--- src/rtl/ifid_pkg.sv ---
// rtl/ifid_pkg.sv - shared types and defaults for the IF/ID pipeline register
//
// Purpose: state encoding for the skid FSM, per-lane command encodings used
// between the shared control and each lane, and default geometry constants.
// Ports: none (package).
package ifid_pkg;

  localparam int DEF_WIDTH = 32;
  localparam int DEF_LANES = 1;
  localparam int DEF_CNTW  = 16;

  // Skid slot occupancy.
  typedef enum logic {
    EMPTY = 1'b0,
    FULL  = 1'b1
  } ifid_state_e;

  // What each lane's decode-facing output register does at the next edge.
  typedef enum logic [1:0] {
    OUT_HOLD      = 2'd0,
    OUT_LOAD_IN   = 2'd1,
    OUT_LOAD_SLOT = 2'd2,
    OUT_CLEAR     = 2'd3
  } out_cmd_e;

  // What each lane's skid slot does at the next edge.
  typedef enum logic [1:0] {
    SLOT_HOLD    = 2'd0,
    SLOT_LOAD_IN = 2'd1,
    SLOT_CLEAR   = 2'd2
  } slot_cmd_e;

endpackage

--- src/rtl/ifid_pipe_reg_if.sv ---
// rtl/ifid_pipe_reg_if.sv - fetch/decode bundle for the IF/ID pipeline register
//
// Purpose: groups the fetch-side inputs and decode-side outputs of
// ifid_pipe_reg.
// Signals:
//   en, flush            control shared by all lanes
//   valid_in/instr_in/pcplus_in     fetch word-set, lane 0 in LSBs
//   valid_out/instr_out/pcplus_out  registered word-set to decode
//   hold_full, overflow, stall_cnt  status
// Modports: master = stimulus/fetch side, slave = the pipeline register.
interface ifid_pipe_reg_if
  import ifid_pkg::*;
#(
  parameter int WIDTH = DEF_WIDTH,
  parameter int LANES = DEF_LANES,
  parameter int CNTW  = DEF_CNTW
) ();

  logic                   en;
  logic                   flush;
  logic [LANES-1:0]       valid_in;
  logic [LANES*WIDTH-1:0] instr_in;
  logic [LANES*WIDTH-1:0] pcplus_in;

  logic [LANES*WIDTH-1:0] instr_out;
  logic [LANES*WIDTH-1:0] pcplus_out;
  logic [LANES-1:0]       valid_out;
  logic                   hold_full;
  logic                   overflow;
  logic [CNTW-1:0]        stall_cnt;

  modport master (
    output en, flush, valid_in, instr_in, pcplus_in,
    input  instr_out, pcplus_out, valid_out, hold_full, overflow, stall_cnt
  );

  modport slave (
    input  en, flush, valid_in, instr_in, pcplus_in,
    output instr_out, pcplus_out, valid_out, hold_full, overflow, stall_cnt
  );

endinterface

--- src/rtl/ifid_lane_slot.sv ---
// rtl/ifid_lane_slot.sv - one lane of output register plus skid slot
//
// Purpose: holds one lane's decode-facing register and its one-entry skid
// slot; all sequencing decisions come from the shared control as commands.
// Ports:
//   clk, clr                      clock, synchronous active-high reset
//   out_cmd_i, slot_cmd_i         per-edge commands from the shared FSM
//   valid_i, instr_i, pcplus_i    this lane's fetch inputs
//   valid_o, instr_o, pcplus_o    this lane's registered outputs
module ifid_lane_slot
  import ifid_pkg::*;
#(
  parameter int WIDTH = DEF_WIDTH
) (
  input  logic             clk,
  input  logic             clr,
  input  out_cmd_e         out_cmd_i,
  input  slot_cmd_e        slot_cmd_i,
  input  logic             valid_i,
  input  logic [WIDTH-1:0] instr_i,
  input  logic [WIDTH-1:0] pcplus_i,
  output logic             valid_o,
  output logic [WIDTH-1:0] instr_o,
  output logic [WIDTH-1:0] pcplus_o
);

  logic             out_valid_q, out_valid_d;
  logic [WIDTH-1:0] out_instr_q, out_instr_d;
  logic [WIDTH-1:0] out_pcplus_q, out_pcplus_d;
  logic             slot_valid_q, slot_valid_d;
  logic [WIDTH-1:0] slot_instr_q, slot_instr_d;
  logic [WIDTH-1:0] slot_pcplus_q, slot_pcplus_d;

  // Data is masked at capture so an invalid lane never carries stale bits
  // into decode or into the slot.
  logic [WIDTH-1:0] in_instr_m;
  logic [WIDTH-1:0] in_pcplus_m;

  assign in_instr_m  = valid_i ? instr_i  : '0;
  assign in_pcplus_m = valid_i ? pcplus_i : '0;

  always_comb begin
    out_valid_d  = out_valid_q;
    out_instr_d  = out_instr_q;
    out_pcplus_d = out_pcplus_q;
    unique case (out_cmd_i)
      OUT_LOAD_IN: begin
        out_valid_d  = valid_i;
        out_instr_d  = in_instr_m;
        out_pcplus_d = in_pcplus_m;
      end
      OUT_LOAD_SLOT: begin
        out_valid_d  = slot_valid_q;
        out_instr_d  = slot_instr_q;
        out_pcplus_d = slot_pcplus_q;
      end
      OUT_CLEAR: begin
        out_valid_d  = 1'b0;
        out_instr_d  = '0;
        out_pcplus_d = '0;
      end
      default: ;
    endcase
  end

  always_comb begin
    slot_valid_d  = slot_valid_q;
    slot_instr_d  = slot_instr_q;
    slot_pcplus_d = slot_pcplus_q;
    unique case (slot_cmd_i)
      SLOT_LOAD_IN: begin
        slot_valid_d  = valid_i;
        slot_instr_d  = in_instr_m;
        slot_pcplus_d = in_pcplus_m;
      end
      SLOT_CLEAR: begin
        slot_valid_d  = 1'b0;
        slot_instr_d  = '0;
        slot_pcplus_d = '0;
      end
      default: ;
    endcase
  end

  always_ff @(posedge clk) begin
    if (clr) begin
      out_valid_q   <= 1'b0;
      out_instr_q   <= '0;
      out_pcplus_q  <= '0;
      slot_valid_q  <= 1'b0;
      slot_instr_q  <= '0;
      slot_pcplus_q <= '0;
    end else begin
      out_valid_q   <= out_valid_d;
      out_instr_q   <= out_instr_d;
      out_pcplus_q  <= out_pcplus_d;
      slot_valid_q  <= slot_valid_d;
      slot_instr_q  <= slot_instr_d;
      slot_pcplus_q <= slot_pcplus_d;
    end
  end

  assign valid_o  = out_valid_q;
  assign instr_o  = out_instr_q;
  assign pcplus_o = out_pcplus_q;

endmodule

--- src/rtl/ifid_pipe_reg.sv ---
// rtl/ifid_pipe_reg.sv - multi-lane IF/ID pipeline register with one-entry skid
//
// Purpose: registers fetched instructions and PC+4 into decode. When decode
// stalls while the synchronous IMEM is still presenting data, that data is
// caught in a skid slot; a second arrival during the same stall is dropped
// and latched in a sticky overflow flag. Counts stalled cycles (saturating).
// Ports:
//   clk   rising-edge clock
//   clr   synchronous active-high reset, priority over flush and en
//   bus   ifid_pipe_reg_if.slave (en, flush, fetch inputs, decode outputs,
//         hold_full, overflow, stall_cnt)
module ifid_pipe_reg
  import ifid_pkg::*;
#(
  parameter int WIDTH = DEF_WIDTH,
  parameter int LANES = DEF_LANES,
  parameter int CNTW  = DEF_CNTW
) (
  input  logic            clk,
  input  logic            clr,
  ifid_pipe_reg_if.slave  bus
);

  ifid_state_e     state_q, state_d;
  logic            overflow_q, overflow_d;
  logic [CNTW-1:0] stall_cnt_q, stall_cnt_d;

  out_cmd_e        out_cmd;
  slot_cmd_e       slot_cmd;
  logic            any_valid;

  assign any_valid = |bus.valid_in;

  // Shared control: one decision per edge, broadcast to every lane.
  always_comb begin
    state_d    = state_q;
    out_cmd    = OUT_HOLD;
    slot_cmd   = SLOT_HOLD;
    overflow_d = overflow_q;
    if (bus.flush) begin
      out_cmd  = OUT_CLEAR;
      slot_cmd = SLOT_CLEAR;
      state_d  = EMPTY;
    end else begin
      unique case (state_q)
        EMPTY: begin
          if (bus.en) begin
            out_cmd = OUT_LOAD_IN;
          end else if (any_valid) begin
            slot_cmd = SLOT_LOAD_IN;
            state_d  = FULL;
          end
        end
        FULL: begin
          if (bus.en) begin
            // Drain the slot; refilling it with zeros when nothing arrives
            // keeps an empty slot clean for the next capture.
            out_cmd  = OUT_LOAD_SLOT;
            slot_cmd = SLOT_LOAD_IN;
            state_d  = any_valid ? FULL : EMPTY;
          end else if (any_valid) begin
            overflow_d = 1'b1;
          end
        end
        default: state_d = EMPTY;
      endcase
    end
  end

  // Stall counting is independent of flush.
  always_comb begin
    stall_cnt_d = stall_cnt_q;
    if (!bus.en && (stall_cnt_q != {CNTW{1'b1}})) begin
      stall_cnt_d = stall_cnt_q + CNTW'(1);
    end
  end

  always_ff @(posedge clk) begin
    if (clr) begin
      state_q     <= EMPTY;
      overflow_q  <= 1'b0;
      stall_cnt_q <= '0;
    end else begin
      state_q     <= state_d;
      overflow_q  <= overflow_d;
      stall_cnt_q <= stall_cnt_d;
    end
  end

  logic             lane_valid  [LANES];
  logic [WIDTH-1:0] lane_instr  [LANES];
  logic [WIDTH-1:0] lane_pcplus [LANES];

  for (genvar l = 0; l < LANES; l++) begin : g_lane
    ifid_lane_slot #(
      .WIDTH (WIDTH)
    ) u_lane (
      .clk        (clk),
      .clr        (clr),
      .out_cmd_i  (out_cmd),
      .slot_cmd_i (slot_cmd),
      .valid_i    (bus.valid_in[l]),
      .instr_i    (bus.instr_in[l*WIDTH +: WIDTH]),
      .pcplus_i   (bus.pcplus_in[l*WIDTH +: WIDTH]),
      .valid_o    (lane_valid[l]),
      .instr_o    (lane_instr[l]),
      .pcplus_o   (lane_pcplus[l])
    );
  end

  logic [LANES-1:0]       valid_out_w;
  logic [LANES*WIDTH-1:0] instr_out_w;
  logic [LANES*WIDTH-1:0] pcplus_out_w;

  always_comb begin
    valid_out_w  = '0;
    instr_out_w  = '0;
    pcplus_out_w = '0;
    for (int l = 0; l < LANES; l++) begin
      valid_out_w[l]                 = lane_valid[l];
      instr_out_w[l*WIDTH +: WIDTH]  = lane_instr[l];
      pcplus_out_w[l*WIDTH +: WIDTH] = lane_pcplus[l];
    end
  end

  assign bus.valid_out  = valid_out_w;
  assign bus.instr_out  = instr_out_w;
  assign bus.pcplus_out = pcplus_out_w;
  assign bus.hold_full  = (state_q == FULL);
  assign bus.overflow   = overflow_q;
  assign bus.stall_cnt  = stall_cnt_q;

endmodule
--- src/flat_wrapper.sv ---
// flat-port wrapper written by rule: the top's interface ports become plain ports
module ifid_pipe_reg_flat import ifid_pkg::*;
#(
  parameter int WIDTH = DEF_WIDTH,
  parameter int LANES = DEF_LANES,
  parameter int CNTW  = DEF_CNTW
)
  (clk, clr, bus_en, bus_flush, bus_valid_in, bus_instr_in, bus_pcplus_in, bus_instr_out, bus_pcplus_out, bus_valid_out, bus_hold_full, bus_overflow, bus_stall_cnt);
  ifid_pipe_reg_if #(.WIDTH(WIDTH), .LANES(LANES), .CNTW(CNTW)) bus_i ();
  input  logic clk;
  input  logic clr;
  input wire logic [$bits(bus_i.en)-1:0] bus_en;
  input wire logic [$bits(bus_i.flush)-1:0] bus_flush;
  input wire logic [$bits(bus_i.valid_in)-1:0] bus_valid_in;
  input wire logic [$bits(bus_i.instr_in)-1:0] bus_instr_in;
  input wire logic [$bits(bus_i.pcplus_in)-1:0] bus_pcplus_in;
  output wire logic [$bits(bus_i.instr_out)-1:0] bus_instr_out;
  output wire logic [$bits(bus_i.pcplus_out)-1:0] bus_pcplus_out;
  output wire logic [$bits(bus_i.valid_out)-1:0] bus_valid_out;
  output wire logic [$bits(bus_i.hold_full)-1:0] bus_hold_full;
  output wire logic [$bits(bus_i.overflow)-1:0] bus_overflow;
  output wire logic [$bits(bus_i.stall_cnt)-1:0] bus_stall_cnt;
  assign bus_i.en = bus_en;
  assign bus_i.flush = bus_flush;
  assign bus_i.valid_in = bus_valid_in;
  assign bus_i.instr_in = bus_instr_in;
  assign bus_i.pcplus_in = bus_pcplus_in;
  assign bus_instr_out = bus_i.instr_out;
  assign bus_pcplus_out = bus_i.pcplus_out;
  assign bus_valid_out = bus_i.valid_out;
  assign bus_hold_full = bus_i.hold_full;
  assign bus_overflow = bus_i.overflow;
  assign bus_stall_cnt = bus_i.stall_cnt;
  ifid_pipe_reg #(.WIDTH(WIDTH), .LANES(LANES), .CNTW(CNTW)) u_core (.clk(clk), .clr(clr), .bus(bus_i));
endmodule
--- config.mk ---
export PLATFORM = ihp-sg13g2
export DESIGN_NAME = ifid_pipe_reg_flat
export DESIGN_NICKNAME = d
export VERILOG_FILES = /design/src/rtl/ifid_pkg.sv /design/src/rtl/ifid_pipe_reg_if.sv /design/src/rtl/ifid_lane_slot.sv /design/src/rtl/ifid_pipe_reg.sv /design/src/flat_wrapper.sv
export SDC_FILE = /design/constraint.sdc
export NUM_CORES = 1
export LEC_CHECK = 0
export BUFFER_PORTS_ARGS = -buffer_cell sg13g2_buf_2
export CAP_MARGIN = 40
export CELL_PAD_IN_SITES_DETAIL_PLACEMENT = 1
export CELL_PAD_IN_SITES_GLOBAL_PLACEMENT = 1
export CORE_MARGIN = 25
export CORE_UTILIZATION = 45
export CTS_BUF_LIST = sg13g2_buf_8
export DETAILED_ROUTE_END_ITERATION = 10
export PLACE_DENSITY_LB_ADDON = 0.1
export SYNTH_ARGS = -nofsm -noshare
export SYNTH_HDL_FRONTEND = slang
export SYNTH_SLANG_ARGS = --single-unit
--- constraint.sdc ---
create_clock -name clk -period 1.1 [get_ports clk]
set_input_delay 0.055 -clock clk [delete_from_list [all_inputs] [get_ports clk]]
set_output_delay 0.055 -clock clk [all_outputs]
set_load 0.02 [all_outputs]
==> metrics.txt, run 1 <==
fin. max-slew vios 0; crit path DAT 1340 ps; Synth top area share 0.579; largest net degree at the start of global routing 17; multi-input logic area 4610 um2; Worst-path clk slew 30 ps; Pwr Density 763 nW/um2; register area 7260 um2; CTS tree done; fmax 856 MHz; antenna violations before repair 0; Avg WL per Cell 28.6 um; crit path to u_core.bus.stall_cnt[7]; status finished, violations left; reg-to-reg slack, setup -70 ps; Crit path depth 7; CTS Buffer Depth 3; crit-path cells nand4_1 > buf_2 > buf_1 > or3_2 > buf_1 > or3_1 > a21oi_1; insertion delay of the later-clocked pin in the worst-skew pair 310 ps; first-pass GRT wire length 51900 um; Tapcells 0; Metal4 Wirelength 800 um; HPWL after detailed placement 25100 um; share of layout cells above drive strength 1 0.234; # setup viols final 8; Metal2 WL 19700 um; Peak VDD IR 15.2 mV; min Tclk post-route 1170 ps; max-cap violations 0; hold violation total from the final report 0; Via-to-Cell Ratio 5.78; kind of end point of the critical path flop; RSZ-0062 raised after global routing true; WL final 34200 um; most frequent cells after synthesis dfrbpq_1, a21oi_1, nor2_1; PortBufs 151; max_slew headroom 0.902; CP dominant cell by count buf_1; Crit path buffers/inverters 3; register area share after synthesis 0.579; DRC violations left 0; Routed Antenna Nets 0; hold_ws 143 ps; DIE WIDTH 217 um; core footprint 27000 um2; crit-path max cell delay 230 ps; GRT overflow 0; Clock Skew 6.01 ps; failing checks fanout limit, setup timing; Leak 559 nW; Initial DRC Count 445; Initial Util 0.464; H-tree Lvls 5; gr usage total 0.0941; Crit path max-delay family simple AND/OR/NAND/NOR gates; leading area contributor after synthesis dfrbpq_1; CP Class flop to flop; Final WS setup -67.7 ps; vias in the first global route 7284; count leader, synth dfrbpq_1; Vias 6903; Area Growth Syn to Fin 44.0%; worst min-delay path category input port to flop; R2R depth 7; #FFs+latches synth 148; CP Launch Type flop; Unique masters post-synth 27; DRT Pass-1 Iters 7; Final Util 0.667; Place WS -106 ps; CTS sink cnt 148; reg2reg start u_core.bus.stall_cnt[6]; nets 1253; number of diodes 0; GPL Wtd Cong 0.534; worst slew pin tran 247 ps; Syn. warnings 1; Die Ht 217 um; Avg Inst Size Synth 17.8 um2; I/O pin cnt 152; Rows 43; TritonCTS buffer count 49; Post-synth top flop dfrbpq_1; Max Fanout on Critical Path 5; Synth Instances 704; RR Endpoint u_core.bus.stall_cnt[7]; root buffer cell buf_8; total die area 47000 um2; synthesized area 12500 um2; top cells by area, synth dfrbpq_1, a221oi_1, a21oi_1; CP Data Required Time 1280 ps; pins over their fanout limit 1; Layout fillers 1735; crit share post-route 1.06; Critical path origin u_core.bus.stall_cnt[6]; Routed Metal3 length 13700 um; Crit-path slowest cell or3_2
-- per-stage QoR --
stage	instances	cell area, um2	setup TNS [ps]	power, W
after floorplan	851	13600	0	0.00814
after global placement	1054	15400	-857	0.00853
after detailed placement	1054	15400	-2530	0.00856
after CTS	1187	17800	0	0.0137
after global routing	1194	18000	-1220	0.0142
final	1194	18000	-273	0.0137
-- cell type report --
class	instances	share of cell area
Clock buffer	49	0.0641
Clock inverter	12	0.00363
Inverter	6	0.00181
Multi-Input combinational cell	475	0.256
Sequential cell	148	0.403
Tie cell	148	0.0596
Timing Repair Buffer	356	0.212
-- registers in the layout (all words and copies together) (netlist names) --
| name | count |
|---|---|
| u_core.g_lane.u_lane.slot_instr_q | 32 |
| u_core.g_lane.u_lane.instr_o | 32 |
| u_core.g_lane.u_lane.pcplus_o | 32 |
| u_core.g_lane.u_lane.valid_o | 1 |
| u_core.bus.overflow | 1 |
| u_core.g_lane.u_lane.slot_pcplus_q | 32 |
| u_core.g_lane.u_lane.slot_valid_q | 1 |
| u_core.bus.hold_full | 1 |
| u_core.bus.stall_cnt | 16 |
-- what timing repair did --
action | 4_1_cts | 5_1_grt
gates resized for setup | 10 | 34
hold buffers | 67 | 0
setup endpoints to repair | 40 | 124
hold endpoints to repair | 89 | 0
setup buffers | 5 | 8
pin swaps | 3 | 23
gates cloned | 0 | 0
-- worst reg2reg max path, stage by stage (launching register included) --
cell	delay [ps]
dfrbpq_1	180
nand4_1	140
buf_2	120
buf_1	80
or3_2	230
buf_1	100
or3_1	130
a21oi_1	70
-- cell families (layout without fill, tap and decap cells) --
kind of cell	count (synthesis)	after routing	synth area share
AO/OA/AOI/OAI	152	152	0.139
buffers and inverters	80	423	0.0568
flip-flops	148	148	0.579
multiplexers	6	6	0.00870
other	1	148	0.000580
AND/OR/NAND/NOR	317	317	0.216
-- layout by cell type (no fill, tap or decap), drive strengths merged --
| cell type | synthesis | final |
|---|---|---|
| nor2b | 10 | 10 |
| buf | 74 | 338 |
| dfrbpq | 148 | 148 |
| or3 | 3 | 3 |
| o21ai | 6 | 6 |
| nand3b | 3 | 3 |
| and2 | 1 | 1 |
| mux2 | 6 | 6 |
| nor2 | 78 | 78 |
| and4 | 2 | 2 |
| nand2b | 1 | 1 |
| nand2 | 71 | 71 |
| nor4 | 2 | 2 |
| dlygate4sd3 | 0 | 67 |
| nand4 | 3 | 3 |
| a21o | 2 | 2 |
| inv | 6 | 18 |
| a21oi | 80 | 80 |
| nand3 | 67 | 67 |
| a221oi | 64 | 64 |
| or2 | 2 | 2 |
| tiehi | 1 | 148 |
| nor3 | 74 | 74 |
-- how the worst min path moves through the flow --
stage | end | slack [ps] | depth (start not counted) | start
final | u_core.bus.stall_cnt[0] | 140 | 4 | bus_en
after floorplan | u_core.g_lane[0].u_lane.slot_instr_q[0] | 170 | 2 | bus_instr_in[0]
after detailed placement | u_core.bus.hold_full | 230 | 2 | bus_flush
after global routing | u_core.g_lane[0].u_lane.slot_pcplus_q[21] | 150 | 5 | bus_valid_in
after global placement | u_core.bus.hold_full | 230 | 2 | bus_flush
after CTS | u_core.bus.stall_cnt[0] | 130 | 4 | bus_en
-- power breakdown --
part / internal, W / switching, W / total, W
Combinational: 0.000490 / 0.000629 / 0.00112
Clock: 0.00329 / 0.00173 / 0.00502
Sequential: 0.00753 / 0.0000703 / 0.00760
Total: 0.0113 / 0.00243 / 0.0137
-- metal layers --
layer   part of all wire  GRT usage  up-vias
Metal1                 -          -     3481
Metal5           0.00029          0        -
Metal3              0.40      0.133      145
Metal4             0.023    0.00147        2
Metal2              0.57      0.255     3275
No activity file was read; power rests on OpenSTA's default activity.
==> inputs of run 2 (changes only) <==
--- a/config.mk
+++ b/config.mk
@@ -5,15 +5,15 @@
 export SDC_FILE = /design/constraint.sdc
 export NUM_CORES = 1
 export LEC_CHECK = 0
-export BUFFER_PORTS_ARGS = -buffer_cell sg13g2_buf_2
 export CAP_MARGIN = 40
 export CELL_PAD_IN_SITES_DETAIL_PLACEMENT = 1
 export CELL_PAD_IN_SITES_GLOBAL_PLACEMENT = 1
 export CORE_MARGIN = 25
-export CORE_UTILIZATION = 45
+export CORE_UTILIZATION = 50
 export CTS_BUF_LIST = sg13g2_buf_8
 export DETAILED_ROUTE_END_ITERATION = 10
-export PLACE_DENSITY_LB_ADDON = 0.1
+export DONT_BUFFER_PORTS = 1
+export PLACE_DENSITY = 0.81
 export SYNTH_ARGS = -nofsm -noshare
 export SYNTH_HDL_FRONTEND = slang
 export SYNTH_SLANG_ARGS = --single-unit
==> run 2 against run 1 <==
The flow finishes with violations (hold timing, fanout limit, setup timing). Non-clock buffer count is 173 lower. Routed wire length increased by 8.4%. Hold slack got worse by 330 ps. Flip-flop and latch count unchanged. Sequential power rose by 1%. Total power decreased by 1.1%. Critical endpoint is now u_core.bus.stall_cnt[12]. Final cell count is 14% lower.
==> metrics.txt, run 2 (synthesis results as in run 1) <==
placed cell count 877; largest net degree at the start of global routing 152; TritonCTS buffer count 49; Worst-path clk slew 30 ps; commonest non-fill, non-tap cell in the layout tiehi; register area 7260 um2; failing checks hold timing, fanout limit, setup timing; Layout fillers 1492; Crit-path slowest cell and4_1; GRT overflow 0; hold_ws -184 ps; Clock Skew 10.6 ps; multi-input logic area 4630 um2; Final Util 0.675; RSZ-0062 raised after global routing true; GPL Wtd Cong 0.536; min Tclk post-route 1150 ps; Leak 496 nW; Pwr Density 825 nW/um2; WL final 37100 um; max-cap violations 0; CTS sink cnt 148; CTS Buffer Depth 3; DRC violations left 0; nets 1080; worst min-delay path category input port to flop; DRT Pass-1 Iters 5; crit-path max cell delay 230 ps; Final Non-Filler Cells 1021; Max Fanout on Critical Path 4; CP Launch Type flop; H-tree Lvls 5; Die Ht 208 um; Initial Util 0.513; Avg WL per Cell 36.3 um; gr usage total 0.108; number of diodes 0; pins over their fanout limit 1; Vias 6729; insertion delay of the later-clocked pin in the worst-skew pair 300 ps; worst slew pin tran 247 ps; I/O pin cnt 152; first-pass GRT wire length 52600 um; crit path DAT 1330 ps; vias in the first global route 6742; Peak VDD IR 11.2 mV; kind of end point of the critical path flop; crit-path cells buf_1 > and4_1 > nand2_1 > nor3_2 > mux2_1; Routed Antenna Nets 0; max_slew headroom 0.901; hold violation total from the final report 139; fin. max-slew vios 0; total die area 43300 um2; # setup viols final 8; Final WS setup -46.7 ps; DIE WIDTH 208 um; most frequent cells in the layout tiehi, dfrbpq_1, nor2_1, a21oi_1, dlygate4sd3_1; Rows 41; PortBufs 0; CP Class flop to flop; crit share post-route 1.04; fmax 872 MHz; HPWL after detailed placement 22700 um; Via-to-Cell Ratio 6.59; share of layout cells above drive strength 1 0.125; antenna violations before repair 0; status finished, violations left; root buffer cell buf_8; Initial DRC Count 606; core footprint 24400 um2; Tapcells 0; CP Data Required Time 1280 ps; CTS tree done; Area Growth Syn to Fin 31.7%
-- run 2: through the flow --
stage | setup TNS (ps) | total power, W | cell area, um2 | worst slack [ps]
finish | -156 | 0.0136 | 16500 | -46.7
global route | -1620 | 0.0140 | 16500 | -109
CTS | -7.70 | 0.0134 | 16100 | -7.70
detailed placement | -273 | 0.00827 | 13700 | -40.1
global placement | 0 | 0.00824 | 13700 | 39.7
floorplan | 0 | 0.00814 | 13600 | 0.968
-- run 2: area by class of cell --
cell class              instances  area share
clock buffers                  49      0.0701
clock inverters                12     0.00396
inverters                       6     0.00198
multi-input cells             475       0.281
flip-flops and latches        148       0.441
tie cells                     148      0.0652
repair buffers                183       0.137
-- run 2: timing repair --
action	4_1_cts	5_1_grt
gates resized for setup	6	52
hold endpoints to repair	145	139
hold buffers	65	7
pin swaps	8	19
setup buffers	3	8
setup endpoints to repair	34	125
-- run 2: where the power goes --
part | switching (W) | internal [W]
clock network | 0.00179 | 0.00329
registers | 0.000170 | 0.00753
logic | 0.000466 | 0.000342
total | 0.00243 | 0.0112
-- run 2: final timing paths --
path	endpoint	from	depth (start not counted)	slack [ps]
setup reg to reg	u_core.bus.stall_cnt[12]	u_core.bus.stall_cnt[8]	5	-50
hold reg to reg	u_core.g_lane[0].u_lane.slot_instr_q[14]	u_core.g_lane[0].u_lane.slot_instr_q[14]	2	290
hold / removal	u_core.g_lane[0].u_lane.slot_instr_q[25]	clr	1	-180
setup / recovery	u_core.bus.stall_cnt[12]	u_core.bus.stall_cnt[8]	5	-50
-- run 2: routing by layer --
metal,wire length [um],track usage,part of all wire
Metal4,2090,0.00781,0.056
Metal3,14500,0.149,0.39
Metal5,32,0,0.00086
Metal2,20400,0.292,0.55
-- run 2: critical path, delay by kind of cell (launching register included) --
kind | cells | cell delay, ps
buffers and inverters | 1 | 130
muxes | 1 | 190
and+or+nand+nor | 3 | 520
DFF | 1 | 190
==> inputs of run 3 (changes only) <==
--- a/config.mk
+++ b/config.mk
@@ -8,7 +8,7 @@
 export CAP_MARGIN = 40
 export CELL_PAD_IN_SITES_DETAIL_PLACEMENT = 1
 export CELL_PAD_IN_SITES_GLOBAL_PLACEMENT = 1
-export CORE_MARGIN = 25
+export CORE_MARGIN = 20
 export CORE_UTILIZATION = 50
 export CTS_BUF_LIST = sg13g2_buf_8
 export DETAILED_ROUTE_END_ITERATION = 10
==> run 3 against run 2 <==
The flow finishes with violations (fanout limit, setup timing). Final cell count increased by 0.98%. Flip-flop and latch count unchanged. Die area decreased by 9.4%. Clock-buffer cell count unchanged. Sequential share of layout area decreased by 0.64 points. Design area increased by 1.4%. Fmax decreased by 3.8%. Routed wire length decreased by 2.9%. Hold slack improved by 220 ps. Critical path type unchanged.
==> metrics.txt, run 3 (synthesis results as in run 1) <==
RSZ-0062 raised after global routing true; Clock Skew 11.8 ps; crit-path max cell delay 190 ps; # setup viols final 4; nets 1090; reg2reg start u_core.bus.stall_cnt[5]; Max Fanout on Critical Path 4; Crit-path slowest cell mux2_1; GPL Wtd Cong 0.552; Rows 41; max-cap violations 0; Avg WL per Cell 34.9 um; Die Ht 198 um; gr usage total 0.116; CTS sink cnt 148; Metal2 WL 20400 um; reg-to-reg slack, setup -90 ps; Metal4 Wirelength 1290 um; vias in the first global route 6686; CTS Buffer Depth 3; core footprint 24500 um2; Leak 493 nW; pins over their fanout limit 3; placed cell count 882; Area Growth Syn to Fin 33.5%; design area 16700 um2; HPWL after detailed placement 21900 um; Initial Util 0.511; CTS tree done; status finished, violations left; CP Class flop to flop; first-pass GRT wire length 51700 um; TritonCTS buffer count 49; H-tree Lvls 5; I/O pin cnt 152; commonest non-fill, non-tap cell in the layout tiehi; Place WS -65.6 ps; Peak VDD IR 9.20 mV; Worst-path clk slew 30 ps; Routed Metal3 length 14300 um; Vias 6693; antenna violations before repair 0; DIE WIDTH 198 um; crit-path cells nand4_1 > buf_2 > nor3_2 > buf_1 > nand3b_1 > mux2_1; GRT overflow 0; min Tclk post-route 1190 ps; fmax 839 MHz; DRC violations left 0; Via-to-Cell Ratio 6.49; failing checks fanout limit, setup timing; DRT Pass-1 Iters 4; hold_ws 36.7 ps; total die area 39300 um2; kind of end point of the critical path flop; fin. max-slew vios 0; CP Launch Type flop; Crit path buffers/inverters 2; hold violation total from the final report 0; most frequent cells in the layout tiehi, dfrbpq_1, dlygate4sd3_1, nor2_1, a21oi_1; largest net degree at the start of global routing 152; crit share post-route 1.08; root buffer cell buf_8; WL final 36000 um; Final WS setup -92.5 ps; PortBufs 0; number of diodes 0; insertion delay of the later-clocked pin in the worst-skew pair 310 ps; worst slew pin tran 250 ps; Tapcells 0; crit path DAT 1370 ps; worst min-delay path category input port to flop; max_slew headroom 0.900; hold path start bus_valid_in; CP Data Required Time 1280 ps; Critical path origin u_core.bus.stall_cnt[5]; cell area after placement 13900 um2; Crit path max-delay family simple AND/OR/NAND/NOR gates; Initial DRC Count 538; share of layout cells above drive strength 1 0.125; Routed Antenna Nets 0; Final Non-Filler Cells 1031; Pwr Density 821 nW/um2
==> run 3: cell types whose count changed in the layout (fill, tap and decap cells not counted), moves of 2 or more <==
cell           before  now
buf_1              63   65
buf_4              15   12
nand2_1            70   68
dfrbpq_1          140  144
dfrbpq_2            8    4
buf_8              54   59
dlygate4sd3_1      72   78
nand2_2             1    3
==> run 3: worst paths after layout <==
| kind | to | cells past startpoint |
|---|---|---|
| worst max-delay path | u_core.bus.stall_cnt[8] | 6 |
| worst min-delay path | u_core.g_lane[0].u_lane.slot_pcplus_q[25] | 4 |
| worst max register to register | u_core.bus.stall_cnt[8] | 6 |
| worst min register to register | u_core.g_lane[0].u_lane.slot_instr_q[0] | 2 |
==> run 3: final cells by class <==
type                    instances  area [um2]
flip-flops and latches        148        7260
clock inverters                12        65.3
repair buffers                193        2480
inverters                       6        32.7
fillers                      1474        7770
clock buffers                  49        1160
multi-input cells             475        4640
tie cells                     148        1070
==> run 3: worst reg2reg max path: stages (launching register included) <==
cell and delay, ps:
dfrbpq_2 180, nand4_1 150, buf_2 120, nor3_2 170, buf_1 120, nand3b_1 140
mux2_1 190
==> run 3: routing by layer <==
metal | up-vias | global-route usage | part of all wire
Metal1 | 3155 | - | -
Metal2 | 3329 | 0.315 | 0.57
Metal3 | 206 | 0.165 | 0.40
Metal4 | 3 | 0 | 0.036
Metal5 | - | 0 | 0.00019
==> run 3: repair_timing <==
item / 4_1_cts / 5_1_grt
setup endpoints to repair: 21 / 110
setup buffers: 0 / 8
pin swaps: 2 / 15
hold buffers: 75 / 5
hold endpoints to repair: 146 / 72
resized for setup: 12 / 41
cloned: 0 / 0
==> run 3: report_power, final <==
group,switching (W),internal [W],total (W)
combinational,0.000513,0.000371,0.000884
clock,0.00184,0.00329,0.00513
sequential,0.000169,0.00753,0.00770
total,0.00252,0.0112,0.0137
==> run 3: metrics by stage <==
step,power [W],util,setup TNS (ps)
finish,0.0137,0.683,-186
global route,0.0141,0.683,-821
CTS,0.0135,0.667,0
detailed placement,0.00830,0.566,-262
global placement,0.00826,0.566,0
floorplan,0.00814,-,0
